[config.mk]
export PLATFORM = asap7
export DESIGN_NAME = fetch_unit
export DESIGN_NICKNAME = d
export VERILOG_FILES = /design/src/rtl/fetch_unit_pkg.sv /design/src/rtl/fetch_skid_buffer.sv /design/src/rtl/fetch_unit.sv
export SDC_FILE = /design/constraint.sdc
export NUM_CORES = 1
export LEC_CHECK = 0
export BUFFER_PORTS_ARGS = -buffer_cell BUFx4_ASAP7_75t_R
export CORE_ASPECT_RATIO = 1.75
export CORE_MARGIN = 1
export CORE_UTILIZATION = 40
export CORNER = WC
export CTS_CLUSTER_DIAMETER = 10
export DETAILED_ROUTE_END_ITERATION = 8
export PLACE_DENSITY_LB_ADDON = 0.05
export SYNTH_ARGS = -nofsm -noshare
export SYNTH_HDL_FRONTEND = slang
export SYNTH_SLANG_ARGS = --single-unit
[constraint.sdc]
# times in ps, capacitances in fF
create_clock -name clk -period 885 [get_ports clk]
set_input_delay 132.75 -clock clk [delete_from_list [all_inputs] [get_ports clk]]
set_output_delay 132.75 -clock clk [all_outputs]
set_load 2 [all_outputs]
[src/rtl/fetch_unit_pkg.sv]
// Shared CPU definitions for the fetch stage: instruction width, reset PC,
// NOP encoding and the output-queue occupancy states.
package fetch_unit_pkg;

  localparam int unsigned INSTR_WIDTH      = 32;
  localparam int unsigned RESET_PC_DEFAULT = 0;
  localparam logic [INSTR_WIDTH-1:0] NOP_INSTR = 32'h0000_0013;

  // Occupancy of the out register / skid pair.
  localparam logic [1:0] Q_EMPTY    = 2'd0;
  localparam logic [1:0] Q_OUT      = 2'd1;
  localparam logic [1:0] Q_OUT_SKID = 2'd2;

  function automatic logic [1:0] q_state_of(input logic out_valid, input logic skid_valid);
    if (skid_valid)     return Q_OUT_SKID;
    else if (out_valid) return Q_OUT;
    else                return Q_EMPTY;
  endfunction

endpackage

[src/rtl/fetch_skid_buffer.sv]
// Out register plus one-entry skid: absorbs the word still in flight when
// decode stalls, so fetch can stall without losing or reordering words.
module fetch_skid_buffer
  import fetch_unit_pkg::*;
#(
  parameter int OPD_WIDTH = 32
) (
  input  logic                   clk,
  input  logic                   rst,
  input  logic                   flush,
  input  logic                   in_valid,
  input  logic [INSTR_WIDTH-1:0] in_instr,
  input  logic [OPD_WIDTH-1:0]   in_pc,
  input  logic                   out_ready,
  output logic                   out_valid,
  output logic [INSTR_WIDTH-1:0] out_instr,
  output logic [OPD_WIDTH-1:0]   out_pc,
  output logic                   skid_valid
);

  logic [INSTR_WIDTH-1:0] skid_instr_q;
  logic [OPD_WIDTH-1:0]   skid_pc_q;

  logic                   out_valid_n;
  logic [INSTR_WIDTH-1:0] out_instr_n;
  logic [OPD_WIDTH-1:0]   out_pc_n;
  logic                   skid_valid_n;
  logic [INSTR_WIDTH-1:0] skid_instr_n;
  logic [OPD_WIDTH-1:0]   skid_pc_n;
  logic                   transfer;

  assign transfer = out_valid && out_ready;

  always_comb begin
    out_valid_n  = out_valid;
    out_instr_n  = out_instr;
    out_pc_n     = out_pc;
    skid_valid_n = skid_valid;
    skid_instr_n = skid_instr_q;
    skid_pc_n    = skid_pc_q;

    case (q_state_of(out_valid, skid_valid))
      Q_EMPTY: begin
        if (in_valid) begin
          out_valid_n = 1'b1;
          out_instr_n = in_instr;
          out_pc_n    = in_pc;
        end
      end
      Q_OUT: begin
        if (transfer) begin
          out_valid_n = in_valid;
          if (in_valid) begin
            out_instr_n = in_instr;
            out_pc_n    = in_pc;
          end
        end else if (in_valid) begin
          skid_valid_n = 1'b1;
          skid_instr_n = in_instr;
          skid_pc_n    = in_pc;
        end
      end
      Q_OUT_SKID: begin
        // Fetch never issues while the skid is full, so nothing can arrive
        // here unless decode is draining the out register this cycle.
        if (transfer) begin
          out_instr_n  = skid_instr_q;
          out_pc_n     = skid_pc_q;
          skid_valid_n = in_valid;
          if (in_valid) begin
            skid_instr_n = in_instr;
            skid_pc_n    = in_pc;
          end
        end
      end
      default: ;
    endcase

    if (flush) begin
      out_valid_n  = 1'b0;
      skid_valid_n = 1'b0;
      out_instr_n  = NOP_INSTR;
    end
  end

  always_ff @(posedge clk or negedge rst) begin
    if (!rst) begin
      out_valid    <= 1'b0;
      out_instr    <= '0;
      out_pc       <= '0;
      skid_valid   <= 1'b0;
      skid_instr_q <= '0;
      skid_pc_q    <= '0;
    end else begin
      out_valid    <= out_valid_n;
      out_instr    <= out_instr_n;
      out_pc       <= out_pc_n;
      skid_valid   <= skid_valid_n;
      skid_instr_q <= skid_instr_n;
      skid_pc_q    <= skid_pc_n;
    end
  end

endmodule

[src/rtl/fetch_unit.sv]
// Instruction fetch: sequential PC with redirect, one-cycle program memory,
// and a skid-buffered valid/ready interface towards decode.
module fetch_unit
  import fetch_unit_pkg::*;
#(
  parameter int          PC_WIDTH  = 8,
  parameter int          OPD_WIDTH = 32,
  parameter int unsigned RESET_PC  = RESET_PC_DEFAULT
) (
  input  logic                   clk,
  input  logic                   rst,
  output logic [PC_WIDTH-1:0]    mem_addr,
  input  logic [INSTR_WIDTH-1:0] mem_data,
  input  logic                   redirect_valid,
  input  logic [OPD_WIDTH-1:0]   redirect_pc,
  input  logic                   id_ready,
  output logic                   if_valid,
  output logic [INSTR_WIDTH-1:0] if_instr,
  output logic [OPD_WIDTH-1:0]   if_pc,
  output logic                   fetch_err
);

  localparam logic [OPD_WIDTH-1:0] RESET_PC_V = OPD_WIDTH'(RESET_PC);

  logic [OPD_WIDTH-1:0] pc_q;
  logic [OPD_WIDTH-1:0] inflight_pc_q;
  logic                 inflight_valid_q;
  logic                 fetch_err_q;
  logic                 skid_valid;
  logic                 issue;

  // Stop issuing once the word in flight has nowhere to go but the skid.
  assign issue = !redirect_valid && !skid_valid
              && !(if_valid && !id_ready && inflight_valid_q);

  assign mem_addr  = pc_q[PC_WIDTH-1:0];
  assign fetch_err = fetch_err_q;

  always_ff @(posedge clk or negedge rst) begin
    if (!rst) begin
      pc_q             <= RESET_PC_V;
      inflight_valid_q <= 1'b0;
      inflight_pc_q    <= '0;
      fetch_err_q      <= 1'b0;
    end else begin
      fetch_err_q <= redirect_valid && (redirect_pc[1:0] != 2'b00);
      if (redirect_valid) begin
        pc_q             <= {redirect_pc[OPD_WIDTH-1:2], 2'b00};
        inflight_valid_q <= 1'b0;
      end else if (issue) begin
        pc_q             <= pc_q + OPD_WIDTH'(4);
        inflight_valid_q <= 1'b1;
        inflight_pc_q    <= pc_q;
      end else begin
        inflight_valid_q <= 1'b0;
      end
    end
  end

  // A redirect flushes the queue; the word returning this cycle is dropped.
  fetch_skid_buffer #(
    .OPD_WIDTH (OPD_WIDTH)
  ) u_skid (
    .clk        (clk),
    .rst        (rst),
    .flush      (redirect_valid),
    .in_valid   (inflight_valid_q),
    .in_instr   (mem_data),
    .in_pc      (inflight_pc_q),
    .out_ready  (id_ready),
    .out_valid  (if_valid),
    .out_instr  (if_instr),
    .out_pc     (if_pc),
    .skid_valid (skid_valid)
  );

endmodule

== Word-level counts from Yosys, hierarchy flattened ==
Index checks and enable logic that the tools add are counted.

* Bits in registers: 196
* Bits in latches: 0
* RAM bits: 0
* Bits in read-only memories: 0
* Input port bits: 68
* Output and inout bits: 74
* Logic and storage cells: 76
* Memories: 0

* Add/subtract/negate cells: 1
* Multipliers: 0
* Divide/modulo/power cells: 0
* Order comparisons: 0
* Eq/ne operators: 10
* Shift-type cells: 0
* Multiplexer cells: 30
* Bitwise operators: 1
* Reductions and logical operators: 24

{| class="wikitable"
|+ Operators with widths
! kind !! number
|-
| 32-bit two-way mux || 15
|-
| 32-bit one-hot mux with 3 select lines || 2
|-
| 32-bit one-hot mux with 2 select lines || 2
|-
| 32-bit by 3-bit adder with 32-bit output (second input constant) || 1
|-
| 3-bit AND reduction || 4
|-
| 3-bit inequality test (second input constant) || 3
|-
| 3-bit nonzero test || 3
|-
| 1-bit two-way mux || 8
|-
| 1-bit logical AND || 6
|-
| 3-bit by 2-bit inequality test with 1-bit output (second input constant) || 2
|-
| 2-bit nonzero test || 3
|-
| 1-bit zero test || 4
|-
| 2-bit by 1-bit inequality test with 1-bit output (second input constant) || 2
|-
| 1-bit one-hot mux with 2 select lines || 2
|-
| 4-bit AND reduction || 1
|-
| 4-bit nonzero test || 1
|-
| 2-bit by 1-bit == test with 1-bit output (second input constant) || 1
|-
| 2-bit == test (second input constant) || 1
|-
| 2-bit zero test || 1
|-
| 2-bit two-way mux || 1
|-
| 2-bit inequality test (second input constant) || 1
|-
| 2-bit AND reduction || 1
|-
| 1-bit NOT || 1
|}

== Longest topological paths before layout ==
Gate-level depths: netlist (run 1).

* Depth in word-level cells: 7
* Depth in mapped cells: 9
* Depth with buffers taken out: 6

== Cells and area by module ==
A second synthesis (run 1) with hierarchy kept.

* Cells, all modules: 947
* Area total of the unflattened synthesis: 140.989 µm²

{| class="wikitable"
|+ By module, submodules not included
! module !! instances !! cells each !! area each (µm²) !! seq. area each (µm²)
|-
| fetch_skid_buffer || 1 || 581 || 91.198 || 49.280
|-
| fetch_unit || 1 || 366 || 49.791 || 23.503
|}

== Worst setup path before layout (run 1) ==
No wires, ideal clock.

* Path type: reg2reg
* From: reg pc_q[3]
* To: reg pc_q[26]
* Setup time: 13.0 ps
* Data arrival time: 446.3 ps
* Required time: 872.0 ps
* Slack: 425.7 ps
* Cell stages (with the launch flop): 8
* Clock period less this slack: 459.3 ps
* Cells stage by stage: DFFASRHQNx1 -> OR3x1 -> BUFx3 -> OR4x1 -> BUFx6f -> OR4x1 -> OA211x2 -> AO221x1

* Cells in the longest elaborated chain, start to end: 3

{| class="wikitable"
|+ Ends and longest elaborated chain
! what !! RTL line !! source
|-
| start: declaration || fetch_unit.sv:25 || <nowiki>logic [OPD_WIDTH-1:0] pc_q;</nowiki>
|-
| start signal: assignment || fetch_unit.sv:48 || <nowiki>pc_q <= {redirect_pc[OPD_WIDTH-1:2], 2'b00};</nowiki>
|-
| start signal: assignment || fetch_unit.sv:51 || <nowiki>pc_q <= pc_q + OPD_WIDTH'(4);</nowiki>
|-
| 32-bit by 3-bit adder with 32-bit output || fetch_unit.sv:51 ||
|-
| 32-bit two-way mux || fetch_unit.sv:50 || <nowiki>end else if (issue) begin</nowiki>
|-
| 32-bit two-way mux || fetch_unit.sv:47 || <nowiki>if (redirect_valid) begin</nowiki>
|}

No other way between the ends. The select of a mux whose other input is x is not followed.
A chain may end at the register's enable or synchronous reset.

== Worst setup path after layout (run 1) ==
* From: reg u_skid.skid_valid
* To: reg u_skid.out_instr[21]

* Cells in the longest elaborated chain, start to end: 4

{| class="wikitable"
|+ Ends and longest elaborated chain
! what !! RTL line !! source
|-
| start: declaration || fetch_skid_buffer.sv:18 || <nowiki>output logic skid_valid</nowiki>
|-
| start signal: assignment || fetch_skid_buffer.sv:98 || <nowiki>skid_valid <= skid_valid_n;</nowiki>
|-
| 2-bit two-way mux * || fetch_unit_pkg.sv:15 || <nowiki>if (skid_valid) return Q_OUT_SKID;</nowiki>
|-
| 2-bit == test, or another cell as far along || fetch_skid_buffer.sv:42 || <nowiki>case (q_state_of(out_valid, skid_valid))</nowiki>
|-
| 3-bit by 2-bit inequality test with 1-bit output (no line), or another cell as far along || n/a ||
|-
| 3-bit AND reduction (no line) / 32-bit two-way mux (equally long branches) || n/a ||
|-
| end signal: assignment || fetch_skid_buffer.sv:96 || <nowiki>out_instr <= out_instr_n;</nowiki>
|-
| end: declaration || fetch_skid_buffer.sv:16 || <nowiki>output logic [INSTR_WIDTH-1:0] out_instr,</nowiki>
|}

Mark *: on every way between the ends. The rest lies on a longest branch, timed or not.

==> run summary, run 1 <==
POWER
-----------------------------------------------------------------------------------------
Maximum ir drop on the vdd rail ............................................      1.42 mV
Portion of total power attributed to combinational logic ...................        27.6%
Leak pwr ...................................................................      1570 nW
Switching pwr ..............................................................   0.000208 W
PD cells ...................................................................  3980 mW/mm2
Proportion of total power due to net switching .............................        30.9%
Internal power summed over all cells .......................................   0.000464 W
Sequential share of power ..................................................        42.5%
Clk pwr share ..............................................................        29.8%

STA
-----------------------------------------------------------------------------------------
Maximum clock skew at final layout .........................................      10.3 ps
Final number of max-transition violations ..................................            0
Actual transition at the worst max-transition pin ..........................       244 ps
Max_slew headroom ..........................................................        23.8%
Setup slack of the critical path after layout ..............................       255 ps
Share of the clock period used by the worst path after layout ..............        71.1%
Final Critical Period ......................................................       630 ps
Number of hold violations in the final report ..............................            0
Count of endpoints failing setup in the final report .......................            0
RSZ-0062 raised after global routing .......................................           no
Highest attainable clock frequency .........................................     1590 MHz
Setup TNS ..................................................................         0 ps

GLOBAL ROUTE
-----------------------------------------------------------------------------------------
First-pass GRT wire length .................................................      4560 um
Overall fraction of global-route tracks in use .............................        8.04%
Number of global-route vias before repair ..................................         8548
Grt total ovfl .............................................................            0
Largest net degree at the start of global routing ..........................          100

FLOORPLANNING
-----------------------------------------------------------------------------------------
Site Rows ..................................................................           91
Boundary Pins ..............................................................          142
Total Die Area .............................................................      436 um2
Die width ..................................................................      16.2 um
Core region area ...........................................................      348 um2
Starting density of the core ...............................................        40.8%
Die height .................................................................      26.9 um

SYNTH
-----------------------------------------------------------------------------------------
Prevailing post-synth register cell ........................................ DFFASRHQNx1_ASAP7_75t_R
Xor and xnor fraction of the mapped netlist area ...........................       0.113%
Synthesized-area fraction occupied by ao, oa, aoi and oai cells ............        21.1%
Ranking of synthesized cells by area ....................................... DFFASRHQNx1_ASAP7_75t_R (50%), AO21x1_ASAP7_75t_R (7.8%), NAND2x1_ASAP7_75t_R (5.3%)
Cell type contributing the most total cell area after synthesis ............ DFFASRHQNx1_ASAP7_75t_R
Count of warnings emitted by yosys .........................................            1
Main combinational cell family by area after synthesis ..................... compound AO/OA/AOI/OAI gates
Top-area cell type share of the netlist area ...............................        50.3%
Unique masters post-synth ..................................................           29
Number of cells produced by synthesis ......................................          992
Fraction of the mapped netlist area in adder cells .........................           0%
Share of synthesized cell area in and, or, nand and nor gates ..............        19.4%
Portion of the post-synthesis area used by sequential elements .............        50.3%
Most instantiated cells after synthesis .................................... DFFASRHQNx1_ASAP7_75t_R (188), AO21x1_ASAP7_75t_R (127), INVx1_ASAP7_75t_R (103)
Cell area after synthesis ..................................................      142 um2
Average cell area after synthesis ..........................................    0.143 um2
Proportion of register bits with asynchronous set or reset after synthesis .         100%
Count leader, synth ........................................................ DFFASRHQNx1_ASAP7_75t_R
Yosys reg bits .............................................................          188

DETAILED ROUTING
-----------------------------------------------------------------------------------------
Routed len/inst ............................................................      1.99 um
Via total after detailed routing ...........................................         9357
Remaining antenna violation count ..........................................            0
Mean number of vias per cell ...............................................         6.52
Count of TritonRoute iterations in the first routing pass ..................            4
Sum of routed wire length over all layers ..................................      2850 um
Number of violations reported at the end of detailed-routing iteration 0 ...          220
Number of design rule violations left after detail routing .................            0

CTS
-----------------------------------------------------------------------------------------
Number of setup buffers added after CTS ....................................            0
H-tree level count .........................................................            4
CTS Sinks ..................................................................          188
Clk pin slew, worst setup/hold paths .......................................        21 ps
Clock Tree Root ............................................................ BUFx8_ASAP7_75t_R
Clock latency at the later pin of the worst-skew pair ......................       117 ps
Number of buffers created by CTS ...........................................           17
Gates resized, CTS repair ..................................................            0
Max Buffers Root-to-Sink ...................................................            2
TritonCTS clock tree .......................................................        built
Hold Buf Count CTS .........................................................            0

CELLS AND AREA
-----------------------------------------------------------------------------------------
Reg area ...................................................................     71.3 um2
Non-Filler Instances .......................................................         1436
Synth-to-layout area growth ................................................        19.5%
Number of nets in the final layout .........................................         1309
Number of antenna diodes ...................................................            0
Multi-input combinational cell area ........................................     57.6 um2
Number of filler instances in the final layout .............................         1827
Share of layout cells above drive strength 1 ...............................        26.3%

SETUP PATH
-----------------------------------------------------------------------------------------
Data required time at the worst endpoint ...................................       966 ps
CP Max Fanout ..............................................................           99
CP endpoint kind ...........................................................    flip-flop
Element type at the critical path start ....................................    flip-flop
Crit Path Category .........................................................   reg -> reg
Worst Path Arrival .........................................................       710 ps

PLACE
-----------------------------------------------------------------------------------------
Final HPWL DP ..............................................................      1930 um
Routability cong. ..........................................................        0.524
Cells after DPL ............................................................         1404
Post-placement worst setup slack ...........................................       229 ps
Number of buffer cells added on primary ports ..............................          137

OUTCOME
-----------------------------------------------------------------------------------------
Result of the run ..........................................................    completed

WORST HOLD PATH
-----------------------------------------------------------------------------------------
Hold crit path type ........................................................  in -> async

RUN
-----------------------------------------------------------------------------------------
Max capacitance violation total ............................................            0

-- worst max-delay path: stages (launching register included) --
cell                     delay [ps]
DFFASRHQNx1_ASAP7_75t_R          97
BUFx6f_ASAP7_75t_R              108
OR2x2_ASAP7_75t_R                67
AO21x2_ASAP7_75t_R              105
BUFx5_ASAP7_75t_R               116
OA211x2_ASAP7_75t_R              69
-- path summary, 6_finish.rpt --
path	slack, ps	to	from	cells after the start
setup reg to reg	255	u_skid.out_instr[21]$_DFFE_PN0P_	u_skid.skid_valid$_DFFE_PN0P_	5
hold reg to reg	81	u_skid.skid_pc_q[17]$_DFFE_PN0P_	u_skid.skid_pc_q[17]$_DFFE_PN0P_	1
max in group asynchronous	635	u_skid.skid_pc_q[28]$_DFFE_PN0P_	rst	2
setup / recovery	255	u_skid.out_instr[21]$_DFFE_PN0P_	u_skid.skid_valid$_DFFE_PN0P_	5
min in group clk	59	pc_q[19]$_DFFE_PN0P_	redirect_pc[19]	2
hold / removal	22	u_skid.skid_instr_q[6]$_DFFE_PN0P_	rst	1
-- through the flow --
| stage | util, % | hold slack, ps | area [um2] | total power, W |
|---|---|---|---|---|
| 4_1_cts | 48.7 | 30.1 | 169 | 0.000679 |
| 3_3_place_gp | 46.7 | 81.3 | 162 | 0.000475 |
| 5_1_grt | 48.7 | 22.6 | 169 | 0.000698 |
| 6_report | 48.7 | 22.3 | 169 | 0.000673 |
| 3_5_place_dp | 46.7 | 82.2 | 162 | 0.000477 |
| 2_1_floorplan | - | 79.0 | 150 | 0.000429 |
-- area by class of cell --
cell class / count / share of cell area (%)
clock buffers: 24 / 3.71
clock inverters: 8 / 0.405
inverters: 103 / 2.68
multi-input cells: 591 / 34.0
flip-flops and latches: 188 / 42.1
well taps: 182 / 3.13
tie cells: 192 / 4.96
repair buffers: 148 / 9.00
-- power groups by stage --
| stage | sequential (W) | combinational, W | clock [W] |
|---|---|---|---|
| floorplan | 0.000283 | 0.000145 | 0 |
| global placement | 0.000289 | 0.000186 | 0 |
| detailed placement | 0.000290 | 0.000187 | 0 |
| CTS | 0.000287 | 0.000188 | 0.000204 |
| global route | 0.000290 | 0.000197 | 0.000210 |
| finish | 0.000286 | 0.000186 | 0.000201 |
-- cells in the final DEF, fill, tap and decap left out --
cell type | netlist | final
BUFx6f_ASAP7_75t_R | 2 | 3
AOI21x1_ASAP7_75t_R | 41 | 41
BUFx2_ASAP7_75t_R | 91 | 6
AO32x1_ASAP7_75t_R | 11 | 11
AO221x1_ASAP7_75t_R | 12 | 12
XNOR2x2_ASAP7_75t_R | 1 | 1
BUFx5_ASAP7_75t_R | 0 | 3
INVx4_ASAP7_75t_R | 0 | 3
NOR2x1_ASAP7_75t_R | 80 | 80
AO21x1_ASAP7_75t_R | 127 | 126
INVx1_ASAP7_75t_R | 103 | 101
OR4x1_ASAP7_75t_R | 16 | 16
TIEHIx1_ASAP7_75t_R | 1 | 188
AOI221x1_ASAP7_75t_R | 1 | 1
AO22x1_ASAP7_75t_R | 3 | 3
AND3x1_ASAP7_75t_R | 4 | 4
BUFx4_ASAP7_75t_R | 0 | 136
INVx3_ASAP7_75t_R | 0 | 3
OA211x2_ASAP7_75t_R | 31 | 31
AND4x1_ASAP7_75t_R | 2 | 2
AO21x2_ASAP7_75t_R | 0 | 1
DFFASRHQNx1_ASAP7_75t_R | 188 | 188
BUFx16f_ASAP7_75t_R | 0 | 16
BUFx10_ASAP7_75t_R | 0 | 2
TIELOx1_ASAP7_75t_R | 1 | 4
OR5x1_ASAP7_75t_R | 7 | 7
NOR3x1_ASAP7_75t_R | 6 | 6
BUFx8_ASAP7_75t_R | 0 | 4
INVx5_ASAP7_75t_R | 0 | 2
OAI21x1_ASAP7_75t_R | 30 | 30
OR2x2_ASAP7_75t_R | 13 | 13
INVx2_ASAP7_75t_R | 0 | 2
OA21x2_ASAP7_75t_R | 29 | 29
AND2x2_ASAP7_75t_R | 71 | 71
NAND3x1_ASAP7_75t_R | 1 | 1
AO222x2_ASAP7_75t_R | 2 | 2
NAND2x1_ASAP7_75t_R | 86 | 86
BUFx3_ASAP7_75t_R | 15 | 2
OR3x1_ASAP7_75t_R | 17 | 17
-- layer usage --
| layer | GRT usage, % | wire [um] | share of wire (%) | vias to the layer above |
|---|---|---|---|---|
| M1 | - | - | - | 3540 |
| M2 | 19.6 | 1200 | 42 | 5348 |
| M7 | 0 | 0 | 0 | - |
| M3 | 15.6 | 1380 | 48 | 407 |
| M4 | 2.27 | 214 | 7.5 | 62 |
| M5 | 2.03 | 57 | 2.0 | 0 |
| M6 | 0 | 0 | 0 | 0 |
-- cell families after synthesis --
kind of cell,count (synthesis)
DFF,188
AOI/OAI and AO/OA,287
xor gates and xnor gates,1
and+or+nand+nor,303
other,2
buffers and inverters,211
-- state kept, by name, indices dropped and copies added (netlist names) --
name                 count
u_skid.skid_valid        1
inflight_valid_q         1
inflight_pc_q           30
u_skid.out_pc           30
u_skid.skid_instr_q     32
u_skid.out_valid         1
u_skid.out_instr        32
u_skid.skid_pc_q        30
pc_q                    30
fetch_err                1
(Power assumes the default switching activity.)
==> inputs of run 2 (changes only) <==
==> constraint.sdc (replaced) <==
# times in ps, capacitances in fF
create_clock -name clk -period 588 [get_ports clk]
set_input_delay 88.2 -clock clk [delete_from_list [all_inputs] [get_ports clk]]
set_output_delay 88.2 -clock clk [all_outputs]
set_load 2 [all_outputs]
==> run 2 against run 1 <==
Effect of this change: combinational power rose by 52%; setup slack got worse by 190 ps; non-clock buffer count rose by 16; critical path type unchanged; largest power group unchanged; highest routed layer unchanged.
==> run summary, run 2 (synthesis gave the netlist of run 1 again) <==
GLOBAL ROUTE
---------------------------------------------------------------------------------------
First-pass GRT wire length ...............................................      4580 um
Number of global-route vias before repair ................................         8525
Grt total ovfl ...........................................................            0
Overall fraction of global-route tracks in use ...........................        8.08%
Largest net degree at the start of global routing ........................           94
Most used routing layer ..................................................           M2
M3 Resource Use GR .......................................................        16.2%
M4 global-route usage ....................................................        2.27%
Global routing M2 resource utilization ...................................        19.4%

DETAILED ROUTING
---------------------------------------------------------------------------------------
Via total after detailed routing .........................................         9298
Number of violations reported at the end of detailed-routing iteration 0 .          243
Count of TritonRoute iterations in the first routing pass ................            4
Sum of routed wire length over all layers ................................      2860 um
Routed len/inst ..........................................................      1.97 um
Mean number of vias per cell .............................................         6.41
Remaining antenna violation count ........................................            0
Number of design rule violations left after detail routing ...............            0

FLOORPLANNING
---------------------------------------------------------------------------------------
Site Rows ................................................................           91
Boundary Pins ............................................................          142
Total Die Area ...........................................................      436 um2
Core region area .........................................................      348 um2
Die width ................................................................      16.2 um
Die height ...............................................................      26.9 um
Starting density of the core .............................................        40.8%

STA
---------------------------------------------------------------------------------------
Final Critical Period ....................................................       524 ps
Maximum clock skew at final layout .......................................      9.91 ps
Final number of max-transition violations ................................            0
Number of hold violations in the final report ............................            0
Actual transition at the worst max-transition pin ........................       233 ps
Highest attainable clock frequency .......................................     1910 MHz
Count of endpoints failing setup in the final report .....................            0
Max_slew headroom ........................................................        27.3%
Share of the clock period used by the worst path after layout ............        89.1%
RSZ-0062 raised after global routing .....................................           no
Setup TNS ................................................................         0 ps

POWER
---------------------------------------------------------------------------------------
Leak pwr .................................................................      1610 nW
Maximum ir drop on the vdd rail ..........................................      2.13 mV
PD cells .................................................................  6010 mW/mm2

CELLS AND AREA
---------------------------------------------------------------------------------------
Commonest cells after routing, fill and taps aside ....................... DFFASRHQNx1_ASAP7_75t_R (188), TIEHIx1_ASAP7_75t_R (188), BUFx4_ASAP7_75t_R (136), AO21x1_ASAP7_75t_R (126), INVx1_ASAP7_75t_R (101)
Number of antenna diodes .................................................            0
Synth-to-layout area growth ..............................................        20.7%
Share of layout cells above drive strength 1 .............................        27.2%
Utilization of the core after routing ....................................        49.2%
Registers with the highest flip-flop counts .............................. u_skid.out_instr x32, u_skid.skid_instr_q x32
Number of nets in the final layout .......................................         1325

CTS
---------------------------------------------------------------------------------------
Clk pin slew, worst setup/hold paths .....................................        21 ps
Clock Tree Root .......................................................... BUFx8_ASAP7_75t_R
Max Buffers Root-to-Sink .................................................            2
Number of setup buffers added after CTS ..................................            0
Gates resized, CTS repair ................................................            0
TritonCTS clock tree .....................................................        built
Number of buffers created by CTS .........................................           17
H-tree level count .......................................................            4
CTS Sinks ................................................................          188
Clock latency at the later pin of the worst-skew pair ....................       116 ps
Hold Buf Count CTS .......................................................            1

RUN
---------------------------------------------------------------------------------------
Max capacitance violation total ..........................................            0

SETUP PATH
---------------------------------------------------------------------------------------
Worst reg-to-reg path cell count .........................................            6
R2R Path End ............................................................. pc_q[26]$_DFFE_PN0P_
Flop2flop setup slack ....................................................        64 ps
Worst Path Arrival .......................................................       625 ps
Startpoint of the worst register-to-register path ........................ pc_q[5]$_DFFE_PN0P_
Element type at the critical path start ..................................    flip-flop
CP endpoint kind .........................................................    flip-flop
Crit Path Category .......................................................   reg -> reg
CP Max Fanout ............................................................            7
Data required time at the worst endpoint .................................       689 ps

OUTCOME
---------------------------------------------------------------------------------------
Result of the run ........................................................    completed

PLACE
---------------------------------------------------------------------------------------
Routability cong. ........................................................        0.532
Final HPWL DP ............................................................      2000 um
Number of buffer cells added on primary ports ............................          137

WORST HOLD PATH
---------------------------------------------------------------------------------------
Hold crit path type ......................................................  in -> async

==> run 2: cell type report <==
cell class | count | area [um2]
inverters | 103 | 4.53
multi-input cells | 591 | 57.6
flip-flops and latches | 188 | 71.3
clock inverters | 6 | 0.525
clock buffers | 25 | 6.88
fillers | 1805 | 177
repair buffers | 164 | 16.5
tie cells | 192 | 8.40
well taps | 182 | 5.31
==> run 2: how the worst max path moves through the flow <==
stage / start / to
final: pc_q[5]$_DFFE_PN0P_ / pc_q[26]$_DFFE_PN0P_
after global routing: pc_q[5]$_DFFE_PN0P_ / pc_q[26]$_DFFE_PN0P_
after CTS: pc_q[5]$_DFFE_PN0P_ / pc_q[26]$_DFFE_PN0P_
after detailed placement: pc_q[7]$_DFFE_PN0P_ / pc_q[26]$_DFFE_PN0P_
after global placement: redirect_valid / pc_q[4]$_DFFE_PN0P_
after floorplan: pc_q[3]$_DFFE_PN0P_ / pc_q[26]$_DFFE_PN0P_
==> run 2: per-stage QoR <==
step / hold WS, ps / instances / power (W) / instance area, um2 / setup WS [ps]
detailed placement: 82.5 / 1419 / 0.000718 / 164 / 75.9
finish: 3.39 / 1451 / 0.00103 / 171 / 63.8
floorplan: 60.0 / 1182 / 0.000644 / 150 / 129
global placement: 81.3 / 1419 / 0.000716 / 164 / 74.7
global route: 3.06 / 1451 / 0.00107 / 171 / 56.6
CTS: 9.47 / 1451 / 0.00104 / 171 / 66.3
==> run 2: layer usage <==
metal	vias up	wire, um
M4	46	200
M5	0	51
M3	408	1410
M1	3571	-
M2	5273	1200
M7	-	0
M6	0	0
==> run 2: power by group <==
group | internal, W | total (W) | switching, W | leakage (nW)
clock | 0.000198 | 0.000316 | 0.000118 | 157
combinational | 0.000146 | 0.000282 | 0.000135 | 990
sequential | 0.000372 | 0.000430 | 0.0000571 | 461
total | 0.000716 | 0.00103 | 0.000310 | 1610
==> run 2: critical path, stage by stage, from the launching register on <==
cell                     delay (ps)
DFFASRHQNx1_ASAP7_75t_R         113
OR4x1_ASAP7_75t_R                84
OR4x1_ASAP7_75t_R                96
BUFx2_ASAP7_75t_R                58
OR4x1_ASAP7_75t_R                60
OA211x2_ASAP7_75t_R              49
AO221x1_ASAP7_75t_R              47
==> inputs of run 3 (changes only) <==
==> constraint.sdc (replaced) <==
# times in ps, capacitances in fF
create_clock -name clk -period 588 [get_ports clk]
set_input_delay 117.6 -clock clk [delete_from_list [all_inputs] [get_ports clk]]
set_output_delay 117.6 -clock clk [all_outputs]
set_load 2 [all_outputs]
==> run 3 against run 2 <==
Effect of this change: setup slack better by 3.2 ps; cell count about the same; highest routed layer unchanged; die area unchanged; worst hold slack better by 12 ps.
==> run summary, run 3 (synthesis gave the netlist of run 1 again) <==
WORST HOLD PATH
---------------------------------------------------------------------------------------
Hold crit path type ......................................................  in -> async

CTS
---------------------------------------------------------------------------------------
H-tree level count .......................................................            4
TritonCTS clock tree .....................................................        built
Clock latency at the later pin of the worst-skew pair ....................       117 ps
Hold Buf Count CTS .......................................................            0
Max Buffers Root-to-Sink .................................................            2
Number of setup buffers added after CTS ..................................            0
CTS Sinks ................................................................          188
Number of buffers created by CTS .........................................           17
Gates resized, CTS repair ................................................            0
Clock Tree Root .......................................................... BUFx8_ASAP7_75t_R
Clk pin slew, worst setup/hold paths .....................................        20 ps

GLOBAL ROUTE
---------------------------------------------------------------------------------------
Number of global-route vias before repair ................................         8528
First-pass GRT wire length ...............................................      4570 um
Largest net degree at the start of global routing ........................           81
Overall fraction of global-route tracks in use ...........................        8.15%
Grt total ovfl ...........................................................            0

CELLS AND AREA
---------------------------------------------------------------------------------------
Number of antenna diodes .................................................            0
Number of nets in the final layout .......................................         1323
Reg area .................................................................     71.3 um2
Registers with the highest flip-flop counts .............................. u_skid.out_instr x32, u_skid.skid_instr_q x32
Synth-to-layout area growth ..............................................        20.5%
Commonest cells after routing, fill and taps aside ....................... DFFASRHQNx1_ASAP7_75t_R (188), TIEHIx1_ASAP7_75t_R (188), BUFx4_ASAP7_75t_R (136), AO21x1_ASAP7_75t_R (126), INVx1_ASAP7_75t_R (101)
Non-Filler Instances .....................................................         1450
Share of layout cells above drive strength 1 .............................        27.1%
Multi-input combinational cell area ......................................     57.6 um2
Number of filler instances in the final layout ...........................         1822

DETAILED ROUTING
---------------------------------------------------------------------------------------
Routed len/inst ..........................................................      2.01 um
Number of violations reported at the end of detailed-routing iteration 0 .          186
Number of design rule violations left after detail routing ...............            0
Via total after detailed routing .........................................         9374
Remaining antenna violation count ........................................            0
Mean number of vias per cell .............................................         6.46
Count of TritonRoute iterations in the first routing pass ................            3
Sum of routed wire length over all layers ................................      2910 um

OUTCOME
---------------------------------------------------------------------------------------
Result of the run ........................................................    completed

STA
---------------------------------------------------------------------------------------
Count of endpoints failing setup in the final report .....................            0
Setup TNS ................................................................         0 ps
Number of hold violations in the final report ............................            0
Maximum clock skew at final layout .......................................      10.2 ps
Final number of max-transition violations ................................            0
Max_slew headroom ........................................................        7.85%
Actual transition at the worst max-transition pin ........................       295 ps
Post-route worst hold slack ..............................................      15.4 ps
Share of the clock period used by the worst path after layout ............        88.6%
Final Critical Period ....................................................       521 ps
RSZ-0062 raised after global routing .....................................           no
Highest attainable clock frequency .......................................     1920 MHz

FLOORPLANNING
---------------------------------------------------------------------------------------
Die height ...............................................................      26.9 um
Site Rows ................................................................           91
Total Die Area ...........................................................      436 um2
Starting density of the core .............................................        40.8%
Core region area .........................................................      348 um2
Boundary Pins ............................................................          142
Die width ................................................................      16.2 um

SETUP PATH
---------------------------------------------------------------------------------------
Element type at the critical path start ..................................    flip-flop
Data required time at the worst endpoint .................................       689 ps
CP endpoint kind .........................................................    flip-flop
Highest-delay cell along the critical path ............................... DFFASRHQNx1_ASAP7_75t_R
Worst Path Arrival .......................................................       622 ps
Most common cell on crit path ............................................ OR4x1_ASAP7_75t_R
Worst path max stage delay ...............................................       113 ps
CP Max Fanout ............................................................            7
Crit path cell chain ..................................................... OR4x1 > OR4x1 > OR3x1 > OR4x1 > AO221x1
Crit Path Category .......................................................   reg -> reg

POWER
---------------------------------------------------------------------------------------
Sequential share of power ................................................        42.0%
Leak pwr .................................................................      1600 nW
Clk pwr share ............................................................        30.3%
Portion of total power attributed to combinational logic .................        27.7%
Internal power summed over all cells .....................................   0.000709 W
Proportion of total power due to net switching ...........................        30.5%
PD cells .................................................................  5990 mW/mm2
Maximum ir drop on the vdd rail ..........................................      2.05 mV
Switching pwr ............................................................   0.000312 W

PLACE
---------------------------------------------------------------------------------------
Final HPWL DP ............................................................      2030 um
Number of buffer cells added on primary ports ............................          137
Routability cong. ........................................................        0.527
Cells after DPL ..........................................................         1418

RUN
---------------------------------------------------------------------------------------
Max capacitance violation total ..........................................            0

[run 3: layout make-up]
cell class                      instances  share of cell area, %
Tie cell                              192                   4.92
Sequential cell                       188                   41.7
Multi-Input combinational cell        591                   33.7
Tap cell                              182                   3.11
Clock inverter                          7                  0.350
Timing Repair Buffer                  162                   9.61
Clock buffer                           25                   3.88
Inverter                              103                   2.66
[run 3: path summary, 6_finish.rpt]
kind | startpoint | endpoint | slack [ps] | cells past startpoint
min | rst | u_skid.out_instr[6]$_DFFE_PN0P_ | 15 | 1
max in group asynchronous | rst | u_skid.skid_instr_q[27]$_DFFE_PN0P_ | 388 | 2
max reg2reg | pc_q[7]$_DFFE_PN0P_ | pc_q[20]$_DFFE_PN0P_ | 67 | 5
min in group clk | redirect_pc[19] | pc_q[19]$_DFFE_PN0P_ | 43 | 2
min reg2reg | u_skid.skid_pc_q[6]$_DFFE_PN0P_ | u_skid.skid_pc_q[6]$_DFFE_PN0P_ | 81 | 1
max | pc_q[7]$_DFFE_PN0P_ | pc_q[20]$_DFFE_PN0P_ | 67 | 5
[run 3: metrics by stage]
step | instance area, um2 | setup WS (ps) | util (%) | power, W
after floorplan | 150 | 129 | - | 0.000644
after global placement | 164 | 58.2 | 47.0 | 0.000717
after detailed placement | 164 | 52.7 | 47.0 | 0.000719
after CTS | 171 | 68.3 | 49.1 | 0.00103
after global routing | 171 | 61.3 | 49.1 | 0.00106
final | 171 | 67.0 | 49.1 | 0.00102
[run 3: worst max-delay path: cells and delay by family (launching register included)]
kind	cells	cell delay [ps]
DFF	1	113
and+or+nand+nor	4	345
AOI/OAI and AO/OA	1	45
[run 3: power groups by stage]
stage / Combinational, W / Clock (W) / Sequential, W
after floorplan: 0.000218 / 0 / 0.000426
after global placement: 0.000283 / 0 / 0.000434
after global routing: 0.000300 / 0.000326 / 0.000435
after detailed placement: 0.000284 / 0 / 0.000435
after CTS: 0.000286 / 0.000316 / 0.000430
final: 0.000283 / 0.000310 / 0.000430
[run 3: metal layers]
metal,wire length [um],track usage [%]
M5,57,2.07
M4,207,2.21
M2,1210,19.4
M7,0,0
M6,0,0
M3,1440,16.3
